The PDK used here is ASAP7 with modified .lib files: the timing, capacitance and power values were changed, while the .lef, .gds and wire RC files are unchanged. All results below are for the modified .lib, and differ from what the original PDK gives.

[src/rtl/uart_frame_rx_if.sv]
// Byte-stream bundle between uart_frame_rx and its RX FIFO, TX FIFO and payload sink.
// The slave modport is the receiver's view; master is the surrounding logic's view.
interface uart_frame_rx_if;
  logic [7:0] i_rx_data;
  logic       i_rx_rdy;
  logic       o_rx_req;
  logic       i_tx_rdy;
  logic [7:0] o_tx_data;
  logic       o_tx_req;
  logic [7:0] o_data;
  logic       o_valid;
  logic       o_last;
  logic       i_ready;
  logic       o_crc_err;
  logic       o_len_err;
  logic       o_timeout;

  modport slave (
    input  i_rx_data, i_rx_rdy, i_tx_rdy, i_ready,
    output o_rx_req, o_tx_data, o_tx_req, o_data, o_valid, o_last,
           o_crc_err, o_len_err, o_timeout
  );

  modport master (
    output i_rx_data, i_rx_rdy, i_tx_rdy, i_ready,
    input  o_rx_req, o_tx_data, o_tx_req, o_data, o_valid, o_last,
           o_crc_err, o_len_err, o_timeout
  );
endinterface

[src/rtl/uart_frame_rx.sv]
// Frame parser (SOF, LEN, payload, CHK): buffers payload, streams it out one cycle after CHK, answers ACK/NAK.
// RX pops stop during drain and response, so RX FIFO backpressure reaches the UART; o_data holds while i_ready=0.
module uart_frame_rx #(
  parameter int         MaxPayload    = 16,
  parameter logic [7:0] SofByte       = 8'h7E,
  parameter logic [7:0] AckByte       = 8'h06,
  parameter logic [7:0] NakByte       = 8'h15,
  parameter int         TimeoutCycles = 50_000
) (
  input  logic           i_clk,
  input  logic           i_rst_n,
  uart_frame_rx_if.slave bus
);
  localparam int IdxW = $clog2(MaxPayload + 1);
  localparam int BufW = (MaxPayload > 1) ? $clog2(MaxPayload) : 1;
  localparam int TmoW = $clog2(TimeoutCycles);
  localparam logic [7:0]      MaxLen  = 8'(MaxPayload);
  localparam logic [IdxW-1:0] IdxOne  = IdxW'(1);
  localparam logic [TmoW-1:0] TmoOne  = TmoW'(1);
  localparam logic [TmoW-1:0] TmoLast = TmoW'(TimeoutCycles - 1);

  typedef enum logic [2:0] {
    S_IDLE, S_LEN, S_PAYLOAD, S_CHK, S_DRAIN, S_RESP
  } state_t;

  state_t          r_state;
  logic [IdxW-1:0] r_len;
  logic [IdxW-1:0] r_idx;
  logic [7:0]      r_sum;
  logic [TmoW-1:0] r_tmo;
  logic [7:0]      r_buf [MaxPayload];
  logic [7:0]      r_data;
  logic            r_valid;
  logic            r_last;
  logic [7:0]      r_tx_data;
  logic            r_crc_err;
  logic            r_len_err;
  logic            r_timeout;

  logic            w_pop_state;
  logic            w_pop;
  logic            w_tmo_hit;
  logic            w_len_ok;
  logic            w_at_end;
  logic [7:0]      w_sum_next;
  logic [IdxW-1:0] w_idx_inc;
  logic [IdxW-1:0] w_len_m1;

  assign w_pop_state = (r_state == S_IDLE) || (r_state == S_LEN) ||
                       (r_state == S_PAYLOAD) || (r_state == S_CHK);
  // Gating with reset keeps the RX FIFO intact while the block is held in reset.
  assign w_pop      = bus.i_rx_rdy & i_rst_n & w_pop_state;
  assign w_tmo_hit  = (r_tmo == TmoLast) & ~w_pop;
  assign w_len_ok   = (bus.i_rx_data != 8'h00) && (bus.i_rx_data <= MaxLen);
  assign w_sum_next = r_sum + bus.i_rx_data;
  assign w_idx_inc  = r_idx + IdxOne;
  assign w_len_m1   = r_len - IdxOne;
  assign w_at_end   = (r_idx == w_len_m1);

  assign bus.o_rx_req  = w_pop;
  assign bus.o_tx_req  = (r_state == S_RESP) & bus.i_tx_rdy;
  assign bus.o_tx_data = r_tx_data;
  assign bus.o_data    = r_data;
  assign bus.o_valid   = r_valid;
  assign bus.o_last    = r_last;
  assign bus.o_crc_err = r_crc_err;
  assign bus.o_len_err = r_len_err;
  assign bus.o_timeout = r_timeout;

  always_ff @(posedge i_clk) begin
    if (!i_rst_n) begin
      r_state   <= S_IDLE;
      r_len     <= '0;
      r_idx     <= '0;
      r_sum     <= '0;
      r_tmo     <= '0;
      r_data    <= '0;
      r_valid   <= 1'b0;
      r_last    <= 1'b0;
      r_tx_data <= '0;
      r_crc_err <= 1'b0;
      r_len_err <= 1'b0;
      r_timeout <= 1'b0;
    end else begin
      r_crc_err <= 1'b0;
      r_len_err <= 1'b0;
      r_timeout <= 1'b0;

      if (w_pop || !w_pop_state || r_state == S_IDLE) begin
        r_tmo <= '0;
      end else begin
        r_tmo <= r_tmo + TmoOne;
      end

      case (r_state)
        S_IDLE: begin
          if (w_pop && bus.i_rx_data == SofByte) begin
            r_sum   <= '0;
            r_state <= S_LEN;
          end
        end

        S_LEN: begin
          if (w_pop) begin
            if (w_len_ok) begin
              r_len   <= bus.i_rx_data[IdxW-1:0];
              r_sum   <= bus.i_rx_data;
              r_idx   <= '0;
              r_state <= S_PAYLOAD;
            end else begin
              r_len_err <= 1'b1;
              r_tx_data <= NakByte;
              r_state   <= S_RESP;
            end
          end else if (w_tmo_hit) begin
            r_timeout <= 1'b1;
            r_tmo     <= '0;
            r_state   <= S_IDLE;
          end
        end

        S_PAYLOAD: begin
          if (w_pop) begin
            r_buf[r_idx[BufW-1:0]] <= bus.i_rx_data;
            r_sum                  <= w_sum_next;
            if (w_at_end) begin
              r_idx   <= '0;
              r_state <= S_CHK;
            end else begin
              r_idx <= w_idx_inc;
            end
          end else if (w_tmo_hit) begin
            r_timeout <= 1'b1;
            r_tmo     <= '0;
            r_idx     <= '0;
            r_state   <= S_IDLE;
          end
        end

        S_CHK: begin
          if (w_pop) begin
            if (w_sum_next == 8'h00) begin
              // Present buffer[0] straight away so the first byte leaves one cycle after CHK.
              r_valid <= 1'b1;
              r_data  <= r_buf[0];
              r_last  <= (r_len == IdxOne);
              r_idx   <= '0;
              r_state <= S_DRAIN;
            end else begin
              r_crc_err <= 1'b1;
              r_tx_data <= NakByte;
              r_state   <= S_RESP;
            end
          end else if (w_tmo_hit) begin
            r_timeout <= 1'b1;
            r_tmo     <= '0;
            r_state   <= S_IDLE;
          end
        end

        S_DRAIN: begin
          if (r_valid && bus.i_ready) begin
            if (r_last) begin
              r_valid   <= 1'b0;
              r_last    <= 1'b0;
              r_idx     <= '0;
              r_tx_data <= AckByte;
              r_state   <= S_RESP;
            end else begin
              r_idx  <= w_idx_inc;
              r_data <= r_buf[w_idx_inc[BufW-1:0]];
              r_last <= (w_idx_inc == w_len_m1);
            end
          end
        end

        S_RESP: begin
          if (bus.i_tx_rdy) begin
            r_state <= S_IDLE;
          end
        end

        default: r_state <= S_IDLE;
      endcase
    end
  end
endmodule

[src/flat_wrapper.sv]
// flat-port wrapper written by rule: the top's interface ports become plain ports
module uart_frame_rx_flat 
#(
  parameter int         MaxPayload    = 16,
  parameter logic [7:0] SofByte       = 8'h7E,
  parameter logic [7:0] AckByte       = 8'h06,
  parameter logic [7:0] NakByte       = 8'h15,
  parameter int         TimeoutCycles = 50_000
)
  (i_clk, i_rst_n, bus_i_rx_data, bus_i_rx_rdy, bus_i_tx_rdy, bus_i_ready, bus_o_rx_req, bus_o_tx_data, bus_o_tx_req, bus_o_data, bus_o_valid, bus_o_last, bus_o_crc_err, bus_o_len_err, bus_o_timeout);
  uart_frame_rx_if bus_i ();
  input  logic i_clk;
  input  logic i_rst_n;
  input wire logic [$bits(bus_i.i_rx_data)-1:0] bus_i_rx_data;
  input wire logic [$bits(bus_i.i_rx_rdy)-1:0] bus_i_rx_rdy;
  input wire logic [$bits(bus_i.i_tx_rdy)-1:0] bus_i_tx_rdy;
  input wire logic [$bits(bus_i.i_ready)-1:0] bus_i_ready;
  output wire logic [$bits(bus_i.o_rx_req)-1:0] bus_o_rx_req;
  output wire logic [$bits(bus_i.o_tx_data)-1:0] bus_o_tx_data;
  output wire logic [$bits(bus_i.o_tx_req)-1:0] bus_o_tx_req;
  output wire logic [$bits(bus_i.o_data)-1:0] bus_o_data;
  output wire logic [$bits(bus_i.o_valid)-1:0] bus_o_valid;
  output wire logic [$bits(bus_i.o_last)-1:0] bus_o_last;
  output wire logic [$bits(bus_i.o_crc_err)-1:0] bus_o_crc_err;
  output wire logic [$bits(bus_i.o_len_err)-1:0] bus_o_len_err;
  output wire logic [$bits(bus_i.o_timeout)-1:0] bus_o_timeout;
  assign bus_i.i_rx_data = bus_i_rx_data;
  assign bus_i.i_rx_rdy = bus_i_rx_rdy;
  assign bus_i.i_tx_rdy = bus_i_tx_rdy;
  assign bus_i.i_ready = bus_i_ready;
  assign bus_o_rx_req = bus_i.o_rx_req;
  assign bus_o_tx_data = bus_i.o_tx_data;
  assign bus_o_tx_req = bus_i.o_tx_req;
  assign bus_o_data = bus_i.o_data;
  assign bus_o_valid = bus_i.o_valid;
  assign bus_o_last = bus_i.o_last;
  assign bus_o_crc_err = bus_i.o_crc_err;
  assign bus_o_len_err = bus_i.o_len_err;
  assign bus_o_timeout = bus_i.o_timeout;
  uart_frame_rx #(.MaxPayload(MaxPayload), .SofByte(SofByte), .AckByte(AckByte), .NakByte(NakByte), .TimeoutCycles(TimeoutCycles)) u_core (.i_clk(i_clk), .i_rst_n(i_rst_n), .bus(bus_i));
endmodule
[config.mk]
export PLATFORM = asap7
export DESIGN_NAME = uart_frame_rx_flat
export DESIGN_NICKNAME = d
export VERILOG_FILES = /design/src/rtl/uart_frame_rx_if.sv /design/src/rtl/uart_frame_rx.sv /design/src/flat_wrapper.sv
export SDC_FILE = /design/constraint.sdc
export NUM_CORES = 1
export LEC_CHECK = 0
export BUFFER_PORTS_ARGS = -buffer_cell BUFx4_ASAP7_75t_R
export CORE_MARGIN = 1.5
export CORE_UTILIZATION = 31
export CORNER = TC
export CTS_BUF_LIST = BUFx16f_ASAP7_75t_R
export DETAILED_ROUTE_END_ITERATION = 7
export PLACE_DENSITY_LB_ADDON = 0.2
export SYNTH_ARGS = -nofsm -noshare
export SYNTH_HDL_FRONTEND = slang
export SYNTH_SLANG_ARGS = --single-unit
export TC_NLDM_LIB_FILES = /design/modified/asap7sc7p5t_AO_RVT_TT_nldm_211120.lib /design/modified/asap7sc7p5t_INVBUF_RVT_TT_nldm_220122.lib /design/modified/asap7sc7p5t_OA_RVT_TT_nldm_211120.lib /design/modified/asap7sc7p5t_SIMPLE_RVT_TT_nldm_211120.lib /design/modified/asap7sc7p5t_SEQ_RVT_TT_nldm_220123.lib
[constraint.sdc]
# times in ps, capacitances in fF
create_clock -name i_clk -period 392 [get_ports i_clk]
set_input_delay 19.6 -clock i_clk [delete_from_list [all_inputs] [get_ports i_clk]]
set_output_delay 19.6 -clock i_clk [all_outputs]
set_load 10 [all_outputs]
[asap7_excerpts/config.mk]
# From asap7/config.mk (excerpt)
# A value set with ?= is a default, which the design's own settings replace.
export DONT_USE_CELLS          = *x1p*_ASAP7* *xp*_ASAP7*
export DONT_USE_CELLS          += SDF* ICG*
export MIN_ROUTING_LAYER       ?= M2
export MIN_CLK_ROUTING_LAYER   ?= M4
export MAX_ROUTING_LAYER       ?= M7
[asap7_excerpts/tech.lef]
# From asap7/lef/asap7_tech_1x_201209.lef (excerpt)
LAYER M2
  TYPE ROUTING ;
  DIRECTION HORIZONTAL ;
  WIDTH 0.018 ;
  PITCH 0.045 0.036 ;
END M2
LAYER M3
  TYPE ROUTING ;
  DIRECTION VERTICAL ;
  PITCH 0.036 ;
  WIDTH 0.018 ;
END M3
LAYER M4
  TYPE ROUTING ;
  DIRECTION HORIZONTAL ;
  PITCH 0.048 ;
  WIDTH 0.024 ;
END M4
LAYER M5
  TYPE ROUTING ;
  DIRECTION VERTICAL ;
  PITCH 0.048 ;
  WIDTH 0.024 ;
END M5
LAYER M6
  TYPE ROUTING ;
  DIRECTION HORIZONTAL ;
  PITCH 0.064 ;
  WIDTH 0.032 ;
END M6
LAYER M7
  TYPE ROUTING ;
  DIRECTION VERTICAL ;
  PITCH 0.064 ;
  WIDTH 0.032 ;
  TYPE ROUTING ;
  DIRECTION VERTICAL ;
END M7
# From asap7/lef/asap7sc7p5t_28_R_1x_220121a.lef (excerpt)
SITE asap7sc7p5t
  CLASS CORE ;
  SIZE 0.054 BY 0.270 ;
END asap7sc7p5t
[asap7_excerpts/setRC.tcl]
# From asap7/setRC.tcl (excerpt)
# kohm/um and fF/um, for estimates until the routed wires are extracted.
set_layer_rc -layer M2 -resistance 4.62311E-02 -capacitance 1.84542E-01
set_layer_rc -layer M3 -resistance 3.63251E-02 -capacitance 1.53955E-01
set_layer_rc -layer M4 -resistance 2.03083E-02 -capacitance 1.89434E-01
set_layer_rc -layer M5 -resistance 1.93005E-02 -capacitance 1.71593E-01
set_layer_rc -layer M6 -resistance 1.18619E-02 -capacitance 1.76146E-01
set_layer_rc -layer M7 -resistance 1.25311E-02 -capacitance 1.47030E-01
set_wire_rc -signal -resistance 3.23151E-02 -capacitance 1.73323E-01
set_wire_rc -clock -resistance 5.13971E-02 -capacitance 1.44549E-01
[asap7_excerpts/modified/cells.lib]
/* modified .lib: these are not the original PDK's values */
/* Excerpt of the modified library that the flow read. Cells: for some kinds of gate, the type with
   the most total area after synthesis. Some cells of the worst setup path after layout are
   included. Delay tables are given for some arcs of that path, cut to the rows and columns near its
   slews and loads. Where several tables fit an arc's edges, the slowest sets its delay; tables that
   set no delay on this path are left out. Further tables are examples, with their first few index
   points only. All files have the units and conditions of the first. Other cells, attributes and
   tables are omitted. */
/* /design/modified/asap7sc7p5t_AO_RVT_TT_nldm_211120.lib (modified) */
library (asap7sc7p5t_AO_RVT_TT_nldm_211120) {
  delay_model : table_lookup;
  capacitive_load_unit (1,ff);
  leakage_power_unit : "1pW";
  time_unit : "1ps";
  voltage_unit : "1V";
  input_threshold_pct_fall : 50;
  input_threshold_pct_rise : 50;
  nom_voltage : 0.7;
  output_threshold_pct_fall : 50;
  output_threshold_pct_rise : 50;
  slew_lower_threshold_pct_fall : 10;
  slew_lower_threshold_pct_rise : 10;
  slew_upper_threshold_pct_fall : 90;
  slew_upper_threshold_pct_rise : 90;
  lu_table_template (delay_template_7x7_x1) {
    variable_1 : input_net_transition;
    variable_2 : total_output_net_capacitance;
  }
  power_lut_template (power_template_7x7_x1) {
    variable_1 : input_transition_time;
    variable_2 : total_output_net_capacitance;
  }
  cell (AO21x1_ASAP7_75t_R) {
    area : 0.08748;
    leakage_power () {
      value : 237.813;
    }
    pin (Y) {
      direction : output;
      function : "(A1 * A2) + (B)";
      timing () {
        related_pin : "B";
        timing_sense : positive_unate;
        timing_type : combinational;
        when : "(!A1 * A2)";
        cell_fall (delay_template_7x7_x1) {
          index_1 ("5, 10, 20");
          index_2 ("0.72, 1.44");
          values ( \
            "13.9427, 15.987", \
            "14.7791, 16.8236", \
            "16.4937, 18.5246" \
          );
        }
      }
      internal_power () {
        related_pin : "B";
        when : "(!A1 * !A2)";
        rise_power (power_template_7x7_x1) {
          index_1 ("5, 10");
          index_2 ("0.72, 1.44");
          values ( \
            "0.0980398, 0.101972", \
            "0.0940046, 0.0977149" \
          );
        }
      }
    }
    pin (A1) {
      direction : input;
      capacitance : 0.505983;
    }
    pin (A2) {
      direction : input;
      capacitance : 0.518718;
    }
    pin (B) {
      direction : input;
      capacitance : 0.519371;
    }
  }
}
/* /design/modified/asap7sc7p5t_INVBUF_RVT_TT_nldm_220122.lib (modified) */
library (asap7sc7p5t_INVBUF_RVT_TT_nldm_211120) {
  lu_table_template (delay_template_7x7_x1) {
    variable_1 : input_net_transition;
    variable_2 : total_output_net_capacitance;
  }
  cell (BUFx10_ASAP7_75t_R) {
    area : 0.20412;
    pin (Y) {
      direction : output;
      function : "A";
      timing () {
        related_pin : "A";
        timing_sense : positive_unate;
        timing_type : combinational;
        cell_fall (delay_template_7x7_x1) {
          index_1 ("80, 160");
          index_2 ("23.04, 46.08");
          values ( \
            "50.0275, 58.1366", \
            "64.5363, 73.0395" \
          );
        }
      }
    }
    pin (A) {
      direction : input;
      capacitance : 1.23108;
    }
  }
  cell (BUFx2_ASAP7_75t_R) {
    area : 0.0729;
    leakage_power () {
      value : 184.175;
    }
    pin (Y) {
      direction : output;
      function : "A";
    }
    pin (A) {
      direction : input;
      capacitance : 0.544965;
    }
  }
  cell (INVx1_ASAP7_75t_R) {
    area : 0.04374;
    leakage_power () {
      value : 50.6472;
    }
    pin (Y) {
      direction : output;
      function : "!A";
      timing () {
        related_pin : "A";
        timing_sense : negative_unate;
        timing_type : combinational;
        cell_rise (delay_template_7x7_x1) {
          index_1 ("5, 10");
          index_2 ("0.72, 1.44");
          values ( \
            "3.66079, 5.21586", \
            "4.61066, 6.15643" \
          );
        }
      }
    }
    pin (A) {
      direction : input;
      capacitance : 0.464946;
    }
  }
}
/* /design/modified/asap7sc7p5t_OA_RVT_TT_nldm_211120.lib (modified) */
library (asap7sc7p5t_OA_RVT_TT_nldm_211120) {
  lu_table_template (delay_template_7x7_x1) {
    variable_1 : input_net_transition;
    variable_2 : total_output_net_capacitance;
  }
  cell (OA211x2_ASAP7_75t_R) {
    area : 0.11664;
    leakage_power () {
      value : 196.473;
    }
    pin (Y) {
      direction : output;
      function : "(A1 * B * C) + (A2 * B * C)";
      timing () {
        related_pin : "A2";
        timing_sense : positive_unate;
        timing_type : combinational;
        cell_fall (delay_template_7x7_x1) {
          index_1 ("5, 10, 20, 40");
          index_2 ("1.44, 2.88");
          values ( \
            "30.6111, 34.4624", \
            "31.9004, 35.7402", \
            "34.7197, 38.5553", \
            "41.1804, 44.9684" \
          );
        }
      }
    }
    pin (A1) {
      direction : input;
      capacitance : 0.492973;
    }
    pin (A2) {
      direction : input;
      capacitance : 0.522077;
    }
    pin (B) {
      direction : input;
      capacitance : 0.39775;
    }
    pin (C) {
      direction : input;
      capacitance : 0.408499;
    }
  }
}
/* /design/modified/asap7sc7p5t_SIMPLE_RVT_TT_nldm_211120.lib (modified) */
library (asap7sc7p5t_SIMPLE_RVT_TT_nldm_211120) {
  lu_table_template (delay_template_7x7_x1) {
    variable_1 : input_net_transition;
    variable_2 : total_output_net_capacitance;
  }
  power_lut_template (power_template_7x7_x1) {
    variable_1 : input_transition_time;
    variable_2 : total_output_net_capacitance;
  }
  cell (AND3x1_ASAP7_75t_R) {
    area : 0.08748;
    leakage_power () {
      value : 102.775;
    }
    pin (Y) {
      direction : output;
      function : "(A * B * C)";
      timing () {
        related_pin : "B";
        timing_sense : positive_unate;
        timing_type : combinational;
        cell_fall (delay_template_7x7_x1) {
          index_1 ("10, 20");
          index_2 ("0.72, 1.44");
          values ( \
            "9.97966, 11.6109", \
            "12.0526, 13.6875" \
          );
        }
      }
    }
    pin (A) {
      direction : input;
      capacitance : 0.572062;
    }
    pin (B) {
      direction : input;
      capacitance : 0.536425;
    }
    pin (C) {
      direction : input;
      capacitance : 0.535721;
    }
  }
  cell (MAJx2_ASAP7_75t_R) {
    area : 0.13122;
    leakage_power () {
      value : 212.372;
    }
    pin (Y) {
      direction : output;
      function : "(A * B) + (A * C) + (B * C)";
      timing () {
        related_pin : "A";
        timing_sense : positive_unate;
        timing_type : combinational;
        cell_rise (delay_template_7x7_x1) {
          index_1 ("5, 10");
          index_2 ("1.44, 2.88");
          values ( \
            "14.1742, 16.6894", \
            "15.1391, 17.6493" \
          );
        }
      }
    }
    pin (A) {
      direction : input;
      capacitance : 0.424309;
    }
    pin (B) {
      direction : input;
      capacitance : 0.800674;
    }
    pin (C) {
      direction : input;
      capacitance : 0.680897;
    }
  }
  cell (NAND2x1_ASAP7_75t_R) {
    area : 0.08748;
    leakage_power () {
      value : 91.2355;
    }
    pin (Y) {
      direction : output;
      function : "(!A) + (!B)";
      timing () {
        related_pin : "A";
        timing_sense : negative_unate;
        timing_type : combinational;
        cell_rise (delay_template_7x7_x1) {
          index_1 ("5, 10");
          index_2 ("0.72, 1.44, 2.88");
          values ( \
            "6.12249, 7.87137, 11.2825", \
            "7.13457, 8.94086, 12.3406" \
          );
        }
      }
    }
    pin (A) {
      direction : input;
      capacitance : 0.841656;
    }
    pin (B) {
      direction : input;
      capacitance : 0.841781;
    }
  }
  cell (NOR2x1_ASAP7_75t_R) {
    area : 0.08748;
    leakage_power () {
      value : 146.072;
    }
    pin (Y) {
      direction : output;
      function : "(!A * !B)";
      timing () {
        related_pin : "A";
        timing_sense : negative_unate;
        timing_type : combinational;
        cell_rise (delay_template_7x7_x1) {
          index_1 ("5, 10");
          index_2 ("0.72, 1.44, 2.88");
          values ( \
            "7.12204, 9.27502, 13.5164", \
            "8.27587, 10.4459, 14.7093" \
          );
        }
      }
      internal_power () {
        related_pin : "B";
        rise_power (power_template_7x7_x1) {
          index_1 ("5, 10, 20");
          index_2 ("0.72, 1.44, 2.88");
          values ( \
            "0.289663, 0.29534, 0.299419", \
            "0.280479, 0.289215, 0.291638", \
            "0.274174, 0.278828, 0.284" \
          );
        }
      }
    }
    pin (A) {
      direction : input;
      capacitance : 0.700952;
    }
    pin (B) {
      direction : input;
      capacitance : 0.712026;
    }
  }
  cell (OR3x1_ASAP7_75t_R) {
    area : 0.08748;
    leakage_power () {
      value : 101.75;
    }
    pin (Y) {
      direction : output;
      function : "(A) + (B) + (C)";
      timing () {
        related_pin : "B";
        timing_sense : positive_unate;
        timing_type : combinational;
        cell_fall (delay_template_7x7_x1) {
          index_1 ("5, 10, 20");
          index_2 ("0.72, 1.44, 2.88");
          values ( \
            "18.6525, 21.0999, 25.124", \
            "19.428, 21.8662, 25.9039", \
            "21.0569, 23.4962, 27.5316" \
          );
        }
      }
    }
    pin (A) {
      direction : input;
      capacitance : 0.419971;
    }
    pin (B) {
      direction : input;
      capacitance : 0.392674;
    }
    pin (C) {
      direction : input;
      capacitance : 0.392877;
    }
  }
  cell (TIELOx1_ASAP7_75t_R) {
    area : 0.04374;
    leakage_power () {
      value : 3.12907;
    }
    pin (L) {
      direction : output;
      function : "0";
    }
  }
  cell (XNOR2x2_ASAP7_75t_R) {
    area : 0.16038;
    leakage_power () {
      value : 352.44;
    }
    pin (Y) {
      direction : output;
      function : "(A * B) + (!A * !B)";
      timing () {
        related_pin : "A";
        timing_sense : positive_unate;
        timing_type : combinational;
        when : "B";
        cell_rise (delay_template_7x7_x1) {
          index_1 ("5, 10, 20");
          index_2 ("1.44, 2.88, 5.76");
          values ( \
            "13.6299, 15.9301, 19.8804", \
            "14.3485, 16.6485, 20.5995", \
            "15.7478, 18.0401, 21.9765" \
          );
        }
      }
    }
    pin (A) {
      direction : input;
      capacitance : 0.914296;
    }
    pin (B) {
      direction : input;
      capacitance : 0.883927;
    }
  }
}
/* /design/modified/asap7sc7p5t_SEQ_RVT_TT_nldm_220123.lib (modified) */
library (asap7sc7p5t_SEQ_RVT_TT_nldm_220123) {
  lu_table_template (delay_template_7x7) {
    variable_1 : input_net_transition;
    variable_2 : total_output_net_capacitance;
  }
  power_lut_template (passive_power_template_7x1) {
    variable_1 : input_transition_time;
  }
  cell (DFFHQNx1_ASAP7_75t_R) {
    area : 0.2916;
    leakage_power () {
      value : 266.495;
    }
    pin (QN) {
      direction : output;
      function : "IQN";
    }
    pin (CLK) {
      direction : input;
      capacitance : 0.417768;
      internal_power () {
        when : "(!D * !QN)";
        fall_power (passive_power_template_7x1) {
          index_1 ("5, 10, 20");
          values ( \
            "0.900924, 0.895536, 0.886274" \
          );
        }
      }
    }
    pin (D) {
      direction : input;
      capacitance : 0.491763;
    }
    ff (IQN,IQNN) {
      clocked_on : "CLK";
      next_state : "!D";
    }
  }
  cell (DFFHQNx3_ASAP7_75t_R) {
    area : 0.32076;
    pin (QN) {
      direction : output;
      function : "IQN";
      timing () {
        related_pin : "CLK";
        timing_sense : non_unate;
        timing_type : rising_edge;
        cell_fall (delay_template_7x7) {
          index_1 ("10, 20, 40");
          index_2 ("23.04, 46.08");
          values ( \
            "105.311, 133.188", \
            "108.503, 136.381", \
            "113.965, 141.846" \
          );
        }
      }
    }
    pin (CLK) {
      direction : input;
      capacitance : 0.418231;
    }
    pin (D) {
      direction : input;
      capacitance : 0.491638;
    }
    ff (IQN,IQNN) {
      clocked_on : "CLK";
      next_state : "!D";
    }
  }
}
The following results are with the modified .lib, not the original.
# Cells and area after synthesis, for the excerpt's cell types
# synth_cell_usage
lib_cell	count	area_um2
DFFHQNx1	181	52.780
AO21x1	149	13.035
NOR2x1	123	10.760
OA211x2	92	10.731
NAND2x1	116	10.148
OR3x1	67	5.861
INVx1	121	5.293
BUFx2	68	4.957
AND3x1	47	4.112
XNOR2x2	25	4.010
MAJx2	2	0.262
TIELOx1	1	0.044
types not in the excerpt (29)	155	18.035
all cells	1147	140.026

# Cell delays on the worst setup path of the routed design
# Loads are pin plus wire capacitance. Wire resistance can move a delay away from a plain table lookup.
# layout_path_start
path_type	register to register
launch_clock_arrival_ps	56.7
# layout_path_arcs
lib_cell	pins	edges	wire_delay_in_ps	in_slew_ps	fanout	load_fF	arc_delay_ps	out_arrival_ps
DFFHQNx3	CLK to QN	rise to fall	0.0	12.7	34	30.23	108.5	165.3
BUFx10	A to Y	fall to fall	16.6	111.9	37	28.34	55.1	236.9
OA211x2	A2 to Y	fall to fall	7.0	38.1	1	0.45	37.9	281.9
OR3x1	B to Y	fall to fall	0.0	14.1	1	1.01	21.0	302.9
AO21x1	A1 to Y	fall to fall	0.1	9.9	1	2.12	17.6	320.7
AND3x1	B to Y	fall to fall	0.6	13.7	1	0.57	10.4	331.7
AO21x1	B to Y	fall to fall	0.0	5.2	1	0.65	13.8	345.4
OA211x2	A2 to Y	fall to fall	0.0	6.6	1	0.70	29.0	374.5
# layout_path_end
t_arrival_ps	374.6
t_required_ps	443.1
slack_ps	68.5

The following results are with the modified .lib, not the original.
==> impl_results.rst <==
.. list-table::
   :header-rows: 1

   * - Metric
     - Value
   * - Post-synthesis to final-layout area growth
     - 9.14%
   * - Type of element launching the critical path
     - flop
   * - Detail Route Antenna Nets
     - 0
   * - Clk sink count
     - 181
   * - Tightest Pin Transition
     - 132 ps
   * - FP Rows
     - 78
   * - Worst slew margin relative to its limit
     - 58.6%
   * - Overall die area
     - 588 µm²
   * - Detailed placer's ending HPWL
     - 2160 µm
   * - GRT Overall Usage
     - 6.64%
   * - Status
     - finished, final reports clean
   * - CTS buffer count
     - 17
   * - Adder and majority gate portion of the synthesized area
     - 0.333%
   * - Portion of the post-synthesis area used by sequential elements
     - 37.7%
   * - Crit path cell chain
     - BUFx10 -> OA211x2 -> OR3x1 -> AO21x1 -> AND3x1 -> AO21x1 -> OA211x2
   * - Crit path largest cell delay
     - between 100 and 150 ps
   * - Initial detailed-routing violation count
     - 180
   * - Lkg Pwr
     - approximately 0.20 µW
   * - Post-synthesis instance total
     - around 1.1k
   * - CP Data Required Time
     - 443 ps
   * - DRT Wirelength
     - around 3300 µm
   * - Longest Clk Path Bufs
     - 2
   * - Proportion of layout cells with a drive suffix above 1
     - 24.3%
   * - Root Buffer
     - BUFx16f
   * - Final-layout fill cell count
     - around 2.1k
   * - Worst ir drop on vdd
     - 0.00399 V
   * - Vias per std cell
     - 7.47
   * - TNS Setup
     - 0 ps
   * - Mean area per synthesized cell
     - 0.122 µm²
   * - Count of final setup violators
     - 0
   * - Cell area after technology mapping
     - ~140 µm²
   * - Kind of capture point of the worst setup path
     - flop
   * - Arrival time reported for the critical path endpoint
     - 375 ps
   * - First-pass GRT wire length
     - 4840 µm
   * - Setup Buffers After CTS
     - 0
   * - Total congestion overflow
     - 0
   * - Hold violation total from the final report
     - 0
   * - Setup repair after global routing missed its margin
     - false
   * - Post-route DRC violation count
     - 0
   * - CTS clock-pin slew for the worst setup and hold paths
     - between 10 and 15 ps
   * - Buffering stage count on the worst path with inverters included
     - 1
   * - Tcrit/Tclk final
     - between 80% and 90%
   * - Hold Path Class
     - in -> reg
   * - GPL Wtd Cong
     - 0.550
   * - Wire length per cell after detailed routing
     - roughly 2.5 µm
   * - Dominant cell type by area after synthesis
     - DFFHQNx1
   * - Starting utilization of the core area
     - 31.3%
   * - Placeable Area
     - 447 µm²
   * - Final period demand of the worst path
     - 324 ps
   * - Leading cell types by total area after synthesis
     - DFFHQNx1 38%, AO21x1 9.3%, NOR2x1 7.7%
   * - Worst Hold Margin
     - ~4 ps
   * - Post-synthesis xor/xnor area fraction
     - ~3.7%
   * - Pin count of the biggest net entering global routing
     - 43
   * - Die outline height
     - 24.3 µm
   * - Total power divided by cell area
     - 10100 nW/µm²
   * - Final number of max-transition violations
     - 0
   * - Total of max-cap violations
     - 0
   * - Max stage delay cell, worst path
     - DFFHQNx3
   * - Number of antenna repair diodes
     - 0
   * - Post-Route Skew
     - 15.7 ps
   * - Via count of the first global-routing pass
     - 8408
   * - Dominant delay contributor by cell family on the critical path
     - flip-flops
   * - Via count
     - 9745
   * - Area fraction in compound gates after synthesis
     - 22.8%
   * - Clock tree from TritonCTS
     - built
   * - Die outline width
     - 24.3 µm
   * - Final critical-path setup slack
     - 68.5 ps
   * - Final Power
     - 1540 µW
   * - H-tree levels
     - 4
   * - Yosys warnings
     - 1
   * - Post-layout net count
     - 1150
   * - I/O pin total
     - 36
   * - Number of distinct library cells after synthesis
     - 41
   * - Synth Register Bits
     - between 150 and 200
   * - Insertion delay of the later-clocked pin in the worst-skew pair
     - 68 ps
   * - Post-synthesis share of cell area spent on and, or, nand and nor gates
     - 27.3%
   * - Highest clock rate
     - about 3.1 GHz
   * - IO Port Bufs
     - 31
   * - Combinational family with the most area after synthesis
     - simple AND/OR/NAND/NOR gates
   * - Post-place setup slack
     - 86.5 ps
   * - Post-layout utilization of the core
     - 34.2%
   * - Area fraction of the dominant cell type after synthesis
     - 37.7%
   * - Number of iterations in the first detailed-routing pass
     - 3
   * - Largest fanout on the critical path
     - 37
   * - Type of the setup path with the least slack
     - reg -> reg
## final cells by class
cell class	count	area, µm²	area share (%)
flip-flops and latches	181	52.8	34.6
tie cells	4	0.175	0.114
clock buffers	17	5.45	3.57
repair buffers	46	4.64	3.03
clock inverters	15	4.05	2.65
multi-input cells	763	75.7	49.5
well taps	156	4.55	2.98
inverters	123	5.44	3.56
## power breakdown
part           total [µW]  switching (µW)  leakage, µW  internal, µW
combinational         106            55.3        0.141          50.7
sequential            881            4.99       0.0452           876
clock                 558             257       0.0147           300
total                1540             318        0.201          1230
## stage by stage
stage | cell area (µm²) | instances
3_5_place_dp | 143 | 1264
5_1_grt | 153 | 1305
6_report | 153 | 1305
2_1_floorplan | 140 | 1150
4_1_cts | 153 | 1302
3_3_place_gp | 143 | 1264
## repair_timing
item                                   in CTS  in global routing
endpoints found under the hold margin      33                  6
gates resized for setup                     0                  0
hold buffers                                6                  3
## registers in the layout, indices dropped and copies added (netlist names), 3 cells and up
signal,count
u_core.bus.o_data,8
u_core.bus.o_tx_data,3
u_core.r_buf,128
u_core.r_idx,5
u_core.r_len,5
u_core.r_state,3
u_core.r_sum,8
u_core.r_tmo,16
## synthesized netlist by cell type (all sizes together)
| cell type | count |
|---|---|
| DFFHQN | 181 |
| AO21 | 149 |
| INV | 123 |
| NOR2 | 123 |
| NAND2 | 116 |
| OA211 | 92 |
| BUF | 79 |
| OR3 | 67 |
| AND3 | 47 |
| OA21 | 28 |
| XNOR2 | 25 |
| AND2 | 23 |
| OR2 | 13 |
| OR4 | 13 |
| AOI21 | 10 |
| OAI21 | 7 |
| XOR2 | 7 |
| AND4 | 6 |
| AND5 | 4 |
| NAND3 | 4 |
| OR5 | 4 |
| AO221 | 3 |
| AO31 | 3 |
| AOI211 | 3 |
| NOR3 | 3 |
| OAI22 | 3 |
| MAJ | 2 |
| OA31 | 2 |
| AO22 | 1 |
| AO32 | 1 |
| AOI221 | 1 |
| FA | 1 |
| OA222 | 1 |
| OA22 | 1 |
| TIELO | 1 |
## worst paths after layout
check	to	slack (ps)	cells past startpoint	from
max	u_core.bus.o_data[4]	68	7	u_core.r_idx[1]
min reg2reg	u_core.r_buf[7][7]	50	2	u_core.r_buf[7][7]
max reg2reg	u_core.bus.o_data[4]	68	7	u_core.r_idx[1]
min	u_core.r_state[1]	4	2	i_rst_n
## cells by family after synthesis
logic type	count (synthesis)
xor gates and xnor gates	32
other	1
buffers and inverters	202
DFF	181
and+or+nand+nor	423
AOI/OAI and AO/OA	305
adders and majority gates	3
## cells in the final DEF, fill, tap and decap left out, drive strengths merged, types with 28 or more instances in the layout
| cell type | n |
|---|---|
| AO21 | 149 |
| INV | 128 |
| BUF | 63 |
| NOR2 | 123 |
| OA21 | 28 |
| AND3 | 47 |
| OR3 | 67 |
| OA211 | 92 |
| NAND2 | 116 |
| DFFHQN | 181 |
## per-layer routing
layer / wire [µm] / GRT usage [%]
M5: 54 / 1.43
M6: 0 / 0
M4: 172 / 1.74
M2: 1530 / 16.8
M7: 0 / 0
M3: 1490 / 12.5
No activity file was read; power rests on OpenSTA's default activity.
